File: config.mk
export PLATFORM = asap7
export DESIGN_NAME = store_buffer_flat
export DESIGN_NICKNAME = d
export VERILOG_FILES = /design/src/rtl/store_buffer_pkg.sv /design/src/rtl/store_buffer_if.sv /design/src/rtl/store_buffer_lane_pack.sv /design/src/rtl/store_buffer.sv /design/src/flat_wrapper.sv
export SDC_FILE = /design/constraint.sdc
export NUM_CORES = 1
export LEC_CHECK = 0
export BUFFER_PORTS_ARGS = -buffer_cell BUFx2_ASAP7_75t_R
export CELL_PAD_IN_SITES_DETAIL_PLACEMENT = 1
export CELL_PAD_IN_SITES_GLOBAL_PLACEMENT = 2
export CORE_MARGIN = 1
export CORE_UTILIZATION = 36
export CORNER = TC
export DETAILED_ROUTE_END_ITERATION = 10
export PLACE_DENSITY = 0.87
export SLEW_MARGIN = 20
export SYNTH_ARGS = -nofsm -noshare
export SYNTH_HDL_FRONTEND = slang
export SYNTH_HIERARCHICAL = 1
export SYNTH_MINIMUM_KEEP_SIZE = 0
export SYNTH_SLANG_ARGS = --single-unit
File: constraint.sdc
# times in ps, capacitances in fF
create_clock -name clk -period 330 [get_ports clk]
set_input_delay 49.5 -clock clk [delete_from_list [all_inputs] [get_ports clk]]
set_output_delay 49.5 -clock clk [all_outputs]
set_load 3 [all_outputs]
File: src/rtl/store_buffer_pkg.sv
// Shared definitions for the store buffer: store op codes, byte-enable
// constants and the layout of one buffered store entry.
package store_buffer_pkg;

   typedef enum logic [1:0] {
      ST_NONE = 2'b00,
      ST_SB   = 2'b01,
      ST_SH   = 2'b10,
      ST_SW   = 2'b11
   } st_op_e;

   localparam logic [3:0] BE_WORD    = 4'b1111;
   localparam logic [3:0] BE_HALF_LO = 4'b0011;
   localparam logic [3:0] BE_HALF_HI = 4'b1100;
   localparam logic [3:0] BE_BYTE0   = 4'b0001;

   // One queued store: word address (byte offset dropped), lanes, data.
   typedef struct packed {
      logic [29:0] waddr;
      logic [3:0]  byteen;
      logic [31:0] wdata;
   } sb_entry_t;

endpackage

File: src/rtl/store_buffer_if.sv
// Store-side bus between the MEM stage, the store buffer and data memory.
//
// Handshakes:
//   MEM side : a store transfers on a rising edge where st_valid && st_ready
//              and st_op != ST_NONE. st_ready depends only on registered
//              occupancy, never on st_valid or mem_ack in the same cycle.
//   Mem side : the head entry transfers on a rising edge where
//              mem_req && mem_ack. While mem_req is high and mem_ack low,
//              mem_addr/mem_byteen/mem_wdata hold steady. mem_ack with
//              mem_req low is ignored.
interface store_buffer_if;
   logic        st_valid;
   logic [1:0]  st_op;
   logic [31:0] st_addr;
   logic [31:0] st_wdata;
   logic        st_ready;
   logic        st_ades;
   logic        empty;
   logic        mem_req;
   logic [31:0] mem_addr;
   logic [3:0]  mem_byteen;
   logic [31:0] mem_wdata;
   logic        mem_ack;

   // Pipeline / memory side view (drives stores and acks).
   modport master (
      output st_valid, st_op, st_addr, st_wdata, mem_ack,
      input  st_ready, st_ades, empty, mem_req, mem_addr, mem_byteen, mem_wdata
   );

   // Store buffer view.
   modport slave (
      input  st_valid, st_op, st_addr, st_wdata, mem_ack,
      output st_ready, st_ades, empty, mem_req, mem_addr, mem_byteen, mem_wdata
   );
endinterface

File: src/rtl/store_buffer_lane_pack.sv
// Combinational store packer: narrows the register value to the store size,
// replicates it across the lanes and flags misaligned addresses. Mirror image
// of the load-side extender.
module store_lane_pack
   import store_buffer_pkg::*;
(
   input  logic [1:0]  st_op_i,
   input  logic [1:0]  offset_i,
   input  logic [31:0] st_wdata_i,
   output logic [3:0]  byteen_o,
   output logic [31:0] wdata_o,
   output logic        misaligned_o
);

   // Select lanes and replicated data by store size; lane 0 is offset 0.
   always_comb begin
      byteen_o     = 4'b0000;
      wdata_o      = 32'h0;
      misaligned_o = 1'b0;
      case (st_op_i)
         ST_SB: begin
            byteen_o = BE_BYTE0 << offset_i;
            wdata_o  = {4{st_wdata_i[7:0]}};
         end
         ST_SH: begin
            byteen_o     = offset_i[1] ? BE_HALF_HI : BE_HALF_LO;
            wdata_o      = {2{st_wdata_i[15:0]}};
            misaligned_o = offset_i[0];
         end
         ST_SW: begin
            byteen_o     = BE_WORD;
            wdata_o      = st_wdata_i;
            misaligned_o = |offset_i;
         end
         default: ;
      endcase
   end

endmodule

File: src/rtl/store_buffer.sv
// Store buffer: packs accepted stores, queues them in a DEPTH-entry FIFO and
// drains the head to data memory over req/ack. Misaligned stores are
// accepted but dropped, raising st_ades for one cycle.
module store_buffer
   import store_buffer_pkg::*;
#(
   parameter int DEPTH = 2
) (
   input logic           clk,
   input logic           reset,
   store_buffer_if.slave sb
);

   localparam int PW = (DEPTH > 1) ? $clog2(DEPTH) : 1;
   localparam int CW = PW + 1;
   localparam logic [CW-1:0] DEPTH_C = CW'(DEPTH);

   sb_entry_t      fifo_q [DEPTH];
   logic [PW-1:0]  wr_ptr_q, wr_ptr_d;
   logic [PW-1:0]  rd_ptr_q, rd_ptr_d;
   logic [CW-1:0]  count_q, count_d;
   logic           ades_q, ades_d;

   logic [3:0]     pk_byteen;
   logic [31:0]    pk_wdata;
   logic           pk_mis;
   logic           ready, not_empty;
   logic           accept, push, pop;
   sb_entry_t      head, new_entry;

   store_lane_pack u_pack (
      .st_op_i      (sb.st_op),
      .offset_i     (sb.st_addr[1:0]),
      .st_wdata_i   (sb.st_wdata),
      .byteen_o     (pk_byteen),
      .wdata_o      (pk_wdata),
      .misaligned_o (pk_mis)
   );

   // Status is derived from registered occupancy only.
   assign ready     = (count_q < DEPTH_C);
   assign not_empty = (count_q != '0);

   assign accept = sb.st_valid && ready && (sb.st_op != ST_NONE);
   assign push   = accept && !pk_mis;
   assign pop    = not_empty && sb.mem_ack;

   assign new_entry = '{waddr: sb.st_addr[31:2], byteen: pk_byteen, wdata: pk_wdata};
   assign head      = fifo_q[rd_ptr_q];

   assign sb.st_ready  = ready;
   assign sb.empty     = !not_empty;
   assign sb.mem_req   = not_empty;
   assign sb.st_ades   = ades_q;
   assign sb.mem_addr  = {head.waddr, 2'b00};
   assign sb.mem_byteen = head.byteen;
   assign sb.mem_wdata = head.wdata;

   // Next pointers, occupancy and exception flag.
   always_comb begin
      wr_ptr_d = wr_ptr_q;
      rd_ptr_d = rd_ptr_q;
      count_d  = count_q;
      ades_d   = accept && pk_mis;
      if (push) wr_ptr_d = wr_ptr_q + 1'b1;
      if (pop)  rd_ptr_d = rd_ptr_q + 1'b1;
      case ({push, pop})
         2'b10:   count_d = count_q + 1'b1;
         2'b01:   count_d = count_q - 1'b1;
         default: count_d = count_q;
      endcase
   end

   // Control state with synchronous reset; discards pending entries.
   always_ff @(posedge clk) begin
      if (reset) begin
         wr_ptr_q <= '0;
         rd_ptr_q <= '0;
         count_q  <= '0;
         ades_q   <= 1'b0;
      end else begin
         wr_ptr_q <= wr_ptr_d;
         rd_ptr_q <= rd_ptr_d;
         count_q  <= count_d;
         ades_q   <= ades_d;
      end
   end

   // Entry storage; contents are only visible through a valid count.
   always_ff @(posedge clk) begin
      if (push && !reset) fifo_q[wr_ptr_q] <= new_entry;
   end

endmodule

File: src/flat_wrapper.sv
// flat-port wrapper written by rule: the top's interface ports become plain ports
module store_buffer_flat import store_buffer_pkg::*;
#(
   parameter int DEPTH = 2
)
  (clk, reset, sb_st_valid, sb_st_op, sb_st_addr, sb_st_wdata, sb_mem_ack, sb_st_ready, sb_st_ades, sb_empty, sb_mem_req, sb_mem_addr, sb_mem_byteen, sb_mem_wdata);
  store_buffer_if sb_i ();
  input logic clk;
  input logic reset;
  input wire logic [$bits(sb_i.st_valid)-1:0] sb_st_valid;
  input wire logic [$bits(sb_i.st_op)-1:0] sb_st_op;
  input wire logic [$bits(sb_i.st_addr)-1:0] sb_st_addr;
  input wire logic [$bits(sb_i.st_wdata)-1:0] sb_st_wdata;
  input wire logic [$bits(sb_i.mem_ack)-1:0] sb_mem_ack;
  output wire logic [$bits(sb_i.st_ready)-1:0] sb_st_ready;
  output wire logic [$bits(sb_i.st_ades)-1:0] sb_st_ades;
  output wire logic [$bits(sb_i.empty)-1:0] sb_empty;
  output wire logic [$bits(sb_i.mem_req)-1:0] sb_mem_req;
  output wire logic [$bits(sb_i.mem_addr)-1:0] sb_mem_addr;
  output wire logic [$bits(sb_i.mem_byteen)-1:0] sb_mem_byteen;
  output wire logic [$bits(sb_i.mem_wdata)-1:0] sb_mem_wdata;
  assign sb_i.st_valid = sb_st_valid;
  assign sb_i.st_op = sb_st_op;
  assign sb_i.st_addr = sb_st_addr;
  assign sb_i.st_wdata = sb_st_wdata;
  assign sb_i.mem_ack = sb_mem_ack;
  assign sb_st_ready = sb_i.st_ready;
  assign sb_st_ades = sb_i.st_ades;
  assign sb_empty = sb_i.empty;
  assign sb_mem_req = sb_i.mem_req;
  assign sb_mem_addr = sb_i.mem_addr;
  assign sb_mem_byteen = sb_i.mem_byteen;
  assign sb_mem_wdata = sb_i.mem_wdata;
  store_buffer #(.DEPTH(DEPTH)) u_core (.clk(clk), .reset(reset), .sb(sb_i));
endmodule
-- Yosys cells after proc, flatten, opt, wreduce, memory -nomap -nowiden
Memory sizes are Yosys's and may differ from the RTL's. A register that Yosys moved wholly into a read port is not among the register bits.
Cells that the tools add are included.
- flip-flop bits (word level): 5
- bits in writable memories: 132
- output and inout port bits: 72
- logic and storage cells: 38
- memories kept: 1
- memories (memory ; depth ; width ; rd ports ; clocked after memory_dff ; write ports ; line ; text):
    u_core.fifo_q ; 2 ; 66 ; 1 ; 1 ; 1 ; store_buffer.sv:18 ; sb_entry_t fifo_q [DEPTH];
- add/subtract/negate cells: 4
- magnitude comparators: 1
- equal/unequal tests: 5
- shifts and indexed selects: 1
- mux-type cells: 9
- reduce and logical (&&, ||, !) cells: 13
- operators with widths (kind ; number):
    32-bit one-hot mux with 3 select lines ; 1
    4-bit one-hot mux with 3 select lines ; 1
    2-bit == test (second input constant) ; 3
    1-bit logical AND ; 6
    2-bit nonzero test ; 3
    2-bit by 1-bit == test with 1-bit output (second input constant) ; 2
    1-bit 2-to-1 mux ; 4
    4-bit 2-to-1 mux ; 1
    2-bit one-hot mux with 2 select lines ; 1
    1-bit by 2-bit left shift with 4-bit output (first input constant) ; 1
    1-bit logical NOT ; 3
    1-bit adder (second input constant) ; 2
    2-bit by 1-bit adder with 2-bit output (second input constant) ; 1
    2-bit less-than comparator (second input constant) ; 1
    1-bit one-hot mux with 2 select lines ; 1
    2-bit OR reduction ; 1
    2-bit by 1-bit subtractor with 2-bit output (second input constant) ; 1

-- Depth between registers and ports, before layout
Gate-level depths: netlist of the first run.
- depth after elaboration: 7
- depth in mapped cells: 11
- depth with buffers taken out: 6

-- Hierarchy
Netlist of the first run, hierarchy kept.
- by module, submodules not included (module ; times used ; cells an instance ; area an instance (µm²) ; sequential area each (µm²)):
    store_buffer ; 1 ; 674 ; 85.949 ; 40.241
    store_lane_pack ; 1 ; 93 ; 8.923 ; 0.000

-- Least setup slack after synthesis of the first run
No wires, ideal clock.
- kind: in2reg
- start point: in sb_st_op[0]
- end point: mem u_core/fifo_q[1][61] (netlist bit)
- setup time: 19.8 ps
- arrival: 272.0 ps
- data required time: 310.2 ps
- slack: 38.1 ps
- cell stages on the path: 10
- path through: BUFx12f -> BUFx3 -> AO21x1 -> AND2x2 -> INVx1 -> AND4x1 -> BUFx3 -> BUFx12f -> BUFx3 -> AO21x1
- word-level cells in the longest chain between the ends: 7
- elaborated cells between the ends (all ways): 10
- classes of those cells: eq/ne (2); mux (3); reduce/logical (5)
- ends and longest elaborated chain (what ; line ; text):
    start: declaration ; flat_wrapper.sv:11 ; input wire logic [$bits(sb_i.st_op)-1:0] sb_st_op;
    2-bit == test ; store_buffer_lane_pack.sv:20 ; case (st_op_i)
    1-bit one-hot mux with 2 select lines (*) ; store_buffer_lane_pack.sv:20 ;
    net u_core.pk_mis ; store_buffer.sv:26 ; logic pk_mis;
    1-bit logical NOT (*) ; store_buffer.sv:45 ; assign push = accept && !pk_mis;
    1-bit logical AND (*) ; store_buffer.sv:45 ;
    1-bit logical AND (*) ; store_buffer.sv:91 ; if (push && !reset) fifo_q[wr_ptr_q] <= new_entry;
    1-bit 2-to-1 mux (*) ; store_buffer.sv:91 ;
    1-bit 2-to-1 mux (not written as such) (*) ; store_buffer.sv:91 ;
    end: declaration ; store_buffer.sv:18 ;
Mark *: on every way through the listed nets, which the timed path passes. The rest lies on a longest branch.

==> metrics.md, run 1 <==
| Metric | Value |
|---|---|
| GP Congestion | `0.536` |
| First-pass GRT wire length | `roughly 3100 µm` |
| Slew margin rel. | `between 40% and 50%` |
| Pleak | `98.3 nW` |
| CP Capture Type | `primary output` |
| DP Area | `approximately 100 µm²` |
| Worst-margin pin slew | `182 ps` |
| Crit start category | `flop` |
| Remaining Overflow, GRT | `0` |
| Clock share of power | `25.7%` |
| Reg2reg end | `u_core/fifo_q[0][20]` |
| CP arrival | `281 ps` |
| Fin crit period | `330 ps` |
| CTS tree | `built` |
| Post-layout util | `44.7%` |
| Router iterations before antenna repair | `2` |
| Vias in the first global route | `6524` |
| Worst reg-to-reg path cell count | `5` |
| # rows | `59` |
| Clk slew on worst S/H paths | `17 ps` |
| Antenna-violating nets left | `0` |
| Antenna Cells | `0` |
| Hold Crit Depth | `3` |
| Worst hold slack | `5.16 ps` |
| CP endpoint | `sb_mem_addr[8]` |
| PD cells | `18500 nW/µm²` |
| Violations in the final reports | `negative setup slack` |
| Design Area, Final | `approximately 120 µm²` |
| WL/cell | `1.91 µm` |
| Cells after Synth | `~770` |
| Pre-CTS setup slack | `33.3 ps` |
| H-tree level count | `4` |
| Largest net degree at the start of global routing | `86` |
| Final Hold Viols | `0` |
| Final HPWL DP | `1340 µm` |
| Die area | `332 µm²` |
| Worst path required time | `281 ps` |
| Switching fraction of total power | `around 29%` |
| Top cell type by total area after synthesis | `DFFHQNx1` |
| Synth cell types | `24` |
| Synth top area cells | `DFFHQNx1 42%, AO21x1 14%, NOR2x1 12%` |
| Number of port buffers | `139` |
| Synth top area share | `roughly 42%` |
| CTS root buf | `BUFx4` |
| Post-Layout Cell Count | `1052` |
| Mapped Area | `94.9 µm²` |
| Ports | `142` |
| Area grow syn2layout | `21.6%` |
| Max-cap violations | `0` |
| Switching power | `about 0.63 mW` |
| Final WS setup | `-0.416 ps` |
| Share of cells above drive strength 1 | `38.3%` |
| Post-synthesis average cell area | `0.124 µm²` |
| Setup Viol. Count Final | `1` |
| Internal | `1.51 mW` |
| Worst path cell trace | `BUFx12f > BUFx16f > NAND2x1 > OA21x2 > BUFx2` |
| Crit path largest cell delay | `72 ps` |
| Synth warn | `34` |
| Die H | `18.2 µm` |
| Run status | `finished, violations left` |
| Combinational Power Share | `31.9%` |
| DRT iter0 DRCs | `about 110` |
| Slowest cell on crit path | `DFFHQNx3` |
| All-Layer GR Usage | `7.38%` |
| Residual DRC | `0` |
| Hold Crit Class | `in2reg` |
| Layout filler cell count | `roughly 1.7k` |
| Post-synthesis sequential area ratio | `42.4%` |
| RSZ-0062 raised after global routing | `yes` |
| Layout Skew | `a little over 6 ps` |
| Worst-Skew Late Latency | `84 ps` |
| CTS Sinks | `between 100 and 150` |
| Fin Setup TNS | `-0.416 ps` |
| Die W | `18.2 µm` |
| Final Power | `about 2.1 mW` |
| Reg-to-reg startpoint | `u_core/count_q[1]` |
| Via density | `around 6.2` |
| Final Slew Violations | `0` |
| Peak VDD IR | `5.13 mV` |
| Crit share post-route | `100%` |
| Crit path kind | `reg2out` |
| CORE AREA | `258 µm²` |
| Reg power frac | `42.3%` |
| FF+latch count, synth | `138` |
| Worst Path Max Fanout | `23` |
| Post-Route WL | `~2000 µm` |
| DR vias | `6569` |
| Fmax | `3030 MHz` |
| Placed Cells incl. Taps | `between 900 and 1k` |
| CTS Buf Count | `17` |
| Final nets | `991` |
| Max clock buf depth | `2` |
| FF-to-FF setup slack | `~26 ps` |
| Starting density of the core | `roughly 37%` |
[cell families after synthesis]
family                 synth area share [%]
AO/OA/AOI/OAI                          25.7
AND/OR/NAND/NOR                        21.9
flip-flops                             42.4
buffers and inverters                  10.0
other                                0.0461
[flip-flops by register name, indices dropped and copies added, names as in the netlist, named ones only]
name and flops:
u_core/wr_ptr_q 1, u_core/fifo_q 132, u_core/rd_ptr_q 1, u_core/count_q 2, u_core/sb.st_ades 1
[worst max-delay path, delay by kind of cell (launching register included)]
family / cells / cell delay, ps
and+or+nand+nor: 1 / 17
buffers and inverters: 3 / 77
DFF: 1 / 72
AOI/OAI and AO/OA: 1 / 23
[synthesized netlist by cell type]
cell type	count
BUFx12f	8
OR3x1	2
AND2x2	17
BUFx6f	1
NAND2x1	68
AOI21x1	1
AO221x1	1
OAI21x1	2
AO21x1	149
BUFx2	21
NOR2x1	133
TIELOx1	1
INVx3	1
BUFx4f	1
BUFx3	25
INVx1	75
OA21x2	74
AND3x1	13
OA211x2	1
AND4x1	2
AO21x2	31
INVx2	1
AND2x4	1
DFFHQNx1	138
[per-layer routing]
layer  wire, µm  GRT usage, %  vias to the layer above
M1            -             -                     2765
M2          865          16.7                     3458
M3          913          14.2                      242
M4          124          2.44                      104
M5          108          2.88                        0
M6            0             0                        0
M7            0             0                        -
[timing repair]
action                     in CTS  in global routing
cloned                          2                  1
hold buffers                   33                  3
setup endpoints to repair      61                 65
hold endpoints to repair       62                  3
pin swaps                       0                  1
setup buffers                   3                  0
gates resized for setup        12                 28
[cell usage in the layout, fill, tap and decap left out, drive strengths merged]
cell | Yosys | routed
OA21 | 74 | 74
AND2 | 18 | 18
AOI21 | 1 | 1
AND4 | 2 | 2
NAND2 | 68 | 68
AND3 | 13 | 13
TIELO | 1 | 2
INV | 77 | 85
DFFHQN | 138 | 138
OAI21 | 2 | 2
AO21 | 180 | 180
AO221 | 1 | 1
BUF | 56 | 213
OA211 | 1 | 1
OR3 | 2 | 2
NOR2 | 133 | 133
CKINVDC | 0 | 1
[how the worst min path moves through the flow]
stage,slack (ps),endpoint,from
floorplan,44,u_core/count_q[1],reset
global placement,66,u_core/count_q[1],reset
detailed placement,66,u_core/count_q[1],reset
CTS,2,u_core/fifo_q[0][50],sb_st_addr[16]
global route,0.08,u_core/fifo_q[0][43],sb_st_addr[9]
finish,5,u_core/fifo_q[0][49],sb_st_addr[15]
[area by class of cell]
type,count,area (µm²),area share (%)
repair buffers,190,16.4,14.2
tie cells,2,0.0875,0.0759
well taps,118,3.44,2.98
clock inverters,9,1.05,0.910
flip-flops and latches,138,40.3,34.9
inverters,77,3.41,2.96
clock buffers,23,5.03,4.36
multi-input cells,495,45.6,39.6
[power by group through the flow]
| stage | clock (mW) | combinational, mW | sequential, mW |
|---|---|---|---|
| detailed placement | 0 | 0.650 | 0.917 |
| finish | 0.549 | 0.680 | 0.902 |
| floorplan | 0 | 0.535 | 0.905 |
| CTS | 0.557 | 0.669 | 0.901 |
| global route | 0.571 | 0.718 | 0.913 |
| global placement | 0 | 0.646 | 0.916 |
(Power assumes the default switching activity.)
==> run 2: changes to the inputs <==
--- a/config.mk
+++ b/config.mk
@@ -6,10 +6,8 @@
 export NUM_CORES = 1
 export LEC_CHECK = 0
 export BUFFER_PORTS_ARGS = -buffer_cell BUFx2_ASAP7_75t_R
-export CELL_PAD_IN_SITES_DETAIL_PLACEMENT = 1
-export CELL_PAD_IN_SITES_GLOBAL_PLACEMENT = 2
 export CORE_MARGIN = 1
-export CORE_UTILIZATION = 36
+export CORE_UTILIZATION = 56
 export CORNER = TC
 export DETAILED_ROUTE_END_ITERATION = 10
 export PLACE_DENSITY = 0.87
==> metrics.md, run 2 (same netlist as run 1, synthesis figures left out) <==
| Metric | Value |
|---|---|
| Fin Setup TNS | `-7.15 ps (was -0.416 ps)` |
| Worst path required time | `281 ps (about the same)` |
| Worst-Skew Late Latency | `83 ps (was 84 ps)` |
| H-tree level count | `4 (unchanged)` |
| Placed Cells incl. Taps | `954 (was 978)` |
| Reg power frac | `42.4% (was 42.3%)` |
| Peak VDD IR | `4.62 mV (was 5.13 mV)` |
| Hold Crit Class | `in2reg (unchanged)` |
| Commonest non-fill, non-tap cell in the layout | `AO21x1 (was BUFx2)` |
| Combinational Power Share | `33.3% (was 31.9%)` |
| Vias in the first global route | `6354 (was 6524)` |
| Reg-to-reg startpoint | `u_core/count_q[1] (unchanged)` |
| Via density | `6.52 (was 6.24)` |
| Hold Path End | `u_core/fifo_q[0][58] (was u_core/fifo_q[0][49])` |
| Antenna Cells | `0 (unchanged)` |
| Layout Skew | `4.44 ps (was 6.18 ps)` |
| Top Registers | `u_core/fifo_q: 132 flops, u_core/count_q: 2 flops (unchanged)` |
| Switching power | `0.630 mW (was 0.626 mW)` |
| Internal | `1.52 mW (was 1.51 mW)` |
| DRT iter0 DRCs | `135 (was 113)` |
| Largest reg by FF count | `u_core/fifo_q (unchanged)` |
| # rows | `47 (was 59)` |
| CORE AREA | `164 µm² (was 258 µm²)` |
| Crit start category | `flop (unchanged)` |
| Post-Layout Cell Count | `1032 (was 1052)` |
| Residual DRC | `0 (unchanged)` |
| Run status | `finished, violations left (unchanged)` |
| Crit share post-route | `101% (was 100%)` |
| First-pass GRT wire length | `2970 µm (was 3130 µm)` |
| GP Congestion | `0.571 (was 0.536)` |
| FF-to-FF setup slack | `40 ps (was 26 ps)` |
| RSZ-0062 raised after global routing | `yes (unchanged)` |
| Final Power | `2.15 mW (was 2.13 mW)` |
| Post-Route WL | `1930 µm (was 2010 µm)` |
| Final HPWL DP | `1190 µm (was 1340 µm)` |
| Ports | `142 (unchanged)` |
| Max-cap violations | `0 (unchanged)` |
| CTS root buf | `BUFx4 (unchanged)` |
| Max clock buf depth | `2 (unchanged)` |
| Number of port buffers | `139 (unchanged)` |
| Area grow syn2layout | `23.9% (was 21.6%)` |
| All-Layer GR Usage | `10.2% (was 7.38%)` |
| Router iterations before antenna repair | `3 (was 2)` |
| Worst-margin pin slew | `154 ps (was 182 ps)` |
| Fmax | `3010 MHz (was 3030 MHz)` |
| Die area | `225 µm² (was 332 µm²)` |
| Die H | `15.0 µm (was 18.2 µm)` |
| Worst reg-to-reg path cell count | `5 (unchanged)` |
| Starting density of the core | `57.7% (was 36.8%)` |
| Final WS setup | `-2.73 ps (was -0.416 ps)` |
| Most frequent cells in the layout | `149 x AO21x1, 143 x BUFx2, 137 x DFFHQNx1 (was 162 x BUFx2, 149 x AO21x1, 137 x DFFHQNx1)` |
| PD cells | `18300 nW/µm² (was 18500 nW/µm²)` |
| CP Capture Type | `primary output (unchanged)` |
| Share of cells above drive strength 1 | `40.5% (was 38.3%)` |
| Final nets | `995 (was 991)` |
| Fin crit period | `333 ps (was 330 ps)` |
| CP arrival | `283 ps (was 281 ps)` |
| Setup Viol. Count Final | `5 (was 1)` |
| Final Slew Violations | `0 (unchanged)` |
| CTS Buf Count | `17 (unchanged)` |
| Violations in the final reports | `negative setup slack (unchanged)` |
| Worst Path Max Fanout | `11 (was 23)` |
| Final Hold Viols | `0 (unchanged)` |
| CTS tree | `built (unchanged)` |
| CTS Sinks | `138 (unchanged)` |
| Clk slew on worst S/H paths | `15 ps (was 17 ps)` |
| Reg2reg end | `u_core/fifo_q[1][49] (was u_core/fifo_q[0][20])` |
| Largest net degree at the start of global routing | `69 (was 86)` |
| Switching fraction of total power | `29.2% (was 29.4%)` |
| Remaining Overflow, GRT | `0 (unchanged)` |
| Crit path kind | `reg2out (unchanged)` |
| Die W | `15.0 µm (was 18.2 µm)` |
| Clock share of power | `24.4% (was 25.7%)` |
| Antenna-violating nets left | `0 (unchanged)` |
| Max reg flops | `132 (unchanged)` |
| Pleak | `105 nW (was 98.3 nW)` |
| WL/cell | `1.87 µm (was 1.91 µm)` |
| Slew margin rel. | `51.9% (was 43.1%)` |
| DR vias | `6726 (was 6569)` |
| Hold_sp | `sb_st_addr[24] (was sb_st_addr[15])` |
| Hold Crit Depth | `3 (unchanged)` |
-- run 2: cell count changes in the layout (fill, tap and decap cells not counted), moves of 3 or more --
cell / previous run / this run
NAND2x1: 59 / 41
BUFx2: 162 / 143
BUFx6f: 9 / 21
BUFx3: 12 / 17
NAND2x2: 9 / 27
BUFx10: 18 / 22
BUFx4f: 0 / 3
-- run 2: metrics by stage --
step,setup slack [ps],utilization (%),hold slack [ps],instance area [µm²]
after floorplan,38.1,-,44.2,94.9
after global placement,31.5,62.5,65.7,103
after detailed placement,26.2,62.5,66.5,103
after CTS,-2.20,69.2,3.26,114
after global routing,-12.0,71.5,0.468,118
final,-2.73,71.5,6.02,118
-- run 2: critical path, stage by stage, from the launching register on --
cell,delay [ps]
DFFHQNx3,77
BUFx6f,32
BUFx16f,27
NAND2x1,11
OA21x2,26
BUFx2,24
-- run 2: routing by layer --
layer	part of all wire [%]	track usage [%]	vias to the layer above	wire length, µm
M1	-	-	2773	-
M2	38	22.4	3474	735
M3	47	19.2	368	896
M4	9.4	3.60	111	181
M5	5.8	4.78	0	112
M6	0	0	0	0
M7	0	0	-	0
-- run 2: area by class of cell --
| class | instances | area [µm²] |
|---|---|---|
| Clock buffer | 25 | 5.07 |
| Clock inverter | 7 | 0.554 |
| Fill cell | 809 | 46.9 |
| Inverter | 77 | 3.41 |
| Multi-Input combinational cell | 495 | 46.7 |
| Sequential cell | 138 | 40.3 |
| Tap cell | 94 | 2.74 |
| Tie cell | 2 | 0.0875 |
| Timing Repair Buffer | 194 | 18.7 |
-- run 2: worst max path at each step --
stage                                end  cells after the start  slack [ps]           from
finish                   sb_mem_wdata[7]                      5          -3           flop
detailed placement  u_core/fifo_q[1][56]                      8          26  sb_st_addr[0]
global placement    u_core/fifo_q[1][44]                      7          32  sb_st_addr[0]
CTS                      sb_mem_addr[17]                      5          -2           flop
global route            sb_mem_byteen[2]                      5         -12           flop
floorplan           u_core/fifo_q[1][61]                     10          38    sb_st_op[0]
-- run 2: power groups by stage --
stage / combinational [mW] / clock, mW / sequential, mW
2_1_floorplan: 0.535 / 0 / 0.905
3_3_place_gp: 0.638 / 0 / 0.914
3_5_place_dp: 0.645 / 0 / 0.916
4_1_cts: 0.674 / 0.527 / 0.906
5_1_grt: 0.749 / 0.545 / 0.921
6_report: 0.717 / 0.524 / 0.912
-- run 2: what timing repair did --
item / 4_1_cts / 5_1_grt
setup buffers: 1 / 0
cloned: 5 / 7
endpoints found under the setup margin: 66 / 65
endpoints found under the hold margin: 62 / 0
gates resized for setup: 32 / 64
pin swaps: 0 / 3
hold buffers: 33 / 0
==> run 3: changes to the inputs <==
--- a/config.mk
+++ b/config.mk
@@ -6,11 +6,13 @@
 export NUM_CORES = 1
 export LEC_CHECK = 0
 export BUFFER_PORTS_ARGS = -buffer_cell BUFx2_ASAP7_75t_R
+export CAP_MARGIN = 20
 export CORE_MARGIN = 1
 export CORE_UTILIZATION = 56
 export CORNER = TC
 export DETAILED_ROUTE_END_ITERATION = 10
 export PLACE_DENSITY = 0.87
+export RECOVER_POWER = 25
 export SLEW_MARGIN = 20
 export SYNTH_ARGS = -nofsm -noshare
 export SYNTH_HDL_FRONTEND = slang
==> metrics.md, run 3 (same netlist as run 1, synthesis figures left out) <==
| Metric | Value |
|---|---|
| Remaining Overflow, GRT | `0 (unchanged)` |
| Share of cells above drive strength 1 | `40.5% (unchanged)` |
| DR vias | `6700 (was 6726)` |
| Area grow syn2layout | `23.7% (was 23.9%)` |
| Worst-margin pin slew | `209 ps (was 154 ps)` |
| Die H | `15.0 µm (unchanged)` |
| Pleak | `104 nW (was 105 nW)` |
| DRT iter0 DRCs | `125 (was 135)` |
| Ports | `142 (unchanged)` |
| # rows | `47 (unchanged)` |
| Worst-Skew Late Latency | `83 ps (about the same)` |
| Die W | `15.0 µm (unchanged)` |
| Antenna-violating nets left | `0 (unchanged)` |
| Layout Skew | `4.44 ps (about the same)` |
| Crit start category | `flop (unchanged)` |
| Worst path required time | `281 ps (about the same)` |
| Final nets | `995 (unchanged)` |
| Slew margin rel. | `34.7% (was 51.9%)` |
| Residual DRC | `0 (unchanged)` |
| All-Layer GR Usage | `10.2% (unchanged)` |
| CP arrival | `283 ps (about the same)` |
| Setup Viol. Count Final | `7 (was 5)` |
| Antenna Cells | `0 (unchanged)` |
| Final Slew Violations | `0 (unchanged)` |
| CP Capture Type | `primary output (unchanged)` |
| WL/cell | `1.87 µm (unchanged)` |
| GP Congestion | `0.571 (unchanged)` |
| Via density | `6.49 (was 6.52)` |
| Max reg flops | `132 (unchanged)` |
| Largest reg by FF count | `u_core/fifo_q (unchanged)` |
| CTS tree | `built (unchanged)` |
| CTS Buf Count | `17 (unchanged)` |
| Peak VDD IR | `4.62 mV (about the same)` |
| CTS Sinks | `138 (unchanged)` |
| Largest net degree at the start of global routing | `69 (unchanged)` |
| Placed Cells incl. Taps | `954 (unchanged)` |
| Final Hold Viols | `0 (unchanged)` |
| Fmax | `3000 MHz (was 3010 MHz)` |
| Fin crit period | `333 ps (about the same)` |
| Crit share post-route | `101% (about the same)` |
| Vias in the first global route | `6354 (unchanged)` |
| First-pass GRT wire length | `2970 µm (unchanged)` |
| Max clock buf depth | `2 (unchanged)` |
| Worst Path Max Fanout | `11 (unchanged)` |
| Number of port buffers | `139 (unchanged)` |
| Starting density of the core | `57.7% (unchanged)` |
| Final HPWL DP | `1190 µm (unchanged)` |
| Crit path kind | `reg2out (unchanged)` |
| Run status | `finished, violations left (unchanged)` |
| Most frequent cells in the layout | `149 x AO21x1, 144 x BUFx2, 137 x DFFHQNx1 (was 149 x AO21x1, 143 x BUFx2, 137 x DFFHQNx1)` |
| M4 wire len | `182 µm (was 181 µm)` |
| PD cells | `18300 nW/µm² (about the same)` |
| Max layer used | `M5 (unchanged)` |
| CORE AREA | `164 µm² (unchanged)` |
| Final WS setup | `-2.84 ps (was -2.73 ps)` |
| Die area | `225 µm² (unchanged)` |
| Router iterations before antenna repair | `3 (unchanged)` |
| Top Registers | `u_core/fifo_q: 132 flops, u_core/count_q: 2 flops (unchanged)` |
| Wire length on M2 | `735 µm (unchanged)` |
| Post-layout util | `71.3% (was 71.5%)` |
| Violations in the final reports | `negative setup slack (unchanged)` |
| Post-Layout Cell Count | `1032 (unchanged)` |
| H-tree level count | `4 (unchanged)` |
| Commonest non-fill, non-tap cell in the layout | `AO21x1 (unchanged)` |
| CTS root buf | `BUFx4 (unchanged)` |
| M3 Routed Length | `894 µm (was 896 µm)` |
| Hold Crit Class | `in2reg (unchanged)` |
| Post-Route WL | `1930 µm (unchanged)` |
| RSZ-0062 raised after global routing | `yes (unchanged)` |
| Max-cap violations | `0 (unchanged)` |
| Clk slew on worst S/H paths | `15 ps (about the same)` |
[run 3: final timing paths]
kind                                         from  cells past startpoint  slack, ps                    to
worst max-delay path                         flop                      5         -3       sb_mem_wdata[7]
worst min register to register    u_core/rd_ptr_q                      2         66                  flop
worst min-delay path               sb_st_addr[24]                      3          6  u_core/fifo_q[0][58]
worst max register to register  u_core/count_q[1]                      5        0.4  u_core/fifo_q[1][22]
[run 3: metal layers]
layer / vias to the layer above / track usage (%)
M7: - / 0
M6: 0 / 0
M5: 0 / 4.78
M4: 111 / 3.60
M3: 361 / 19.2
M2: 3455 / 22.4
M1: 2773 / -
[run 3: power breakdown]
part / internal, mW / total (mW) / leakage (nW) / switching, mW
Clock: 0.325 / 0.524 / 8.17 / 0.199
Combinational: 0.419 / 0.716 / 64.6 / 0.297
Sequential: 0.779 / 0.912 / 31.7 / 0.133
Total: 1.52 / 2.15 / 104 / 0.630
[run 3: what timing repair did]
action                                  in CTS  in global routing
hold buffers                                33                  0
setup buffers                                1                  0
pin swaps                                    0                  3
cloned                                       5                  7
endpoints found under the setup margin      66                 65
gates resized for setup                     32                 64
endpoints found under the hold margin       62                  0
[run 3: metrics by stage]
step	worst slack [ps]	power [mW]	instance area [µm²]	TNS [ps]	hold slack, ps
floorplan	38.1	1.44	94.9	0	44.2
global placement	31.5	1.55	103	0	65.7
detailed placement	26.2	1.56	103	0	66.5
CTS	-2.20	2.11	114	-11.2	3.26
global route	-12.0	2.21	117	-554	0.468
finish	-2.84	2.15	117	-7.63	6.02
[run 3: cell type report]
cell class / count / area [µm²]
fillers: 811 / 47.1
multi-input cells: 495 / 46.7
flip-flops and latches: 138 / 40.3
repair buffers: 194 / 18.5
clock buffers: 25 / 5.07
inverters: 77 / 3.41
well taps: 94 / 2.74
clock inverters: 7 / 0.554
tie cells: 2 / 0.0875
[run 3: critical path: stages, from the launching register on]
cell	delay (ps)
DFFHQNx3	77
BUFx6f	32
BUFx16f	27
NAND2x1	11
OA21x2	26
BUFx2	24
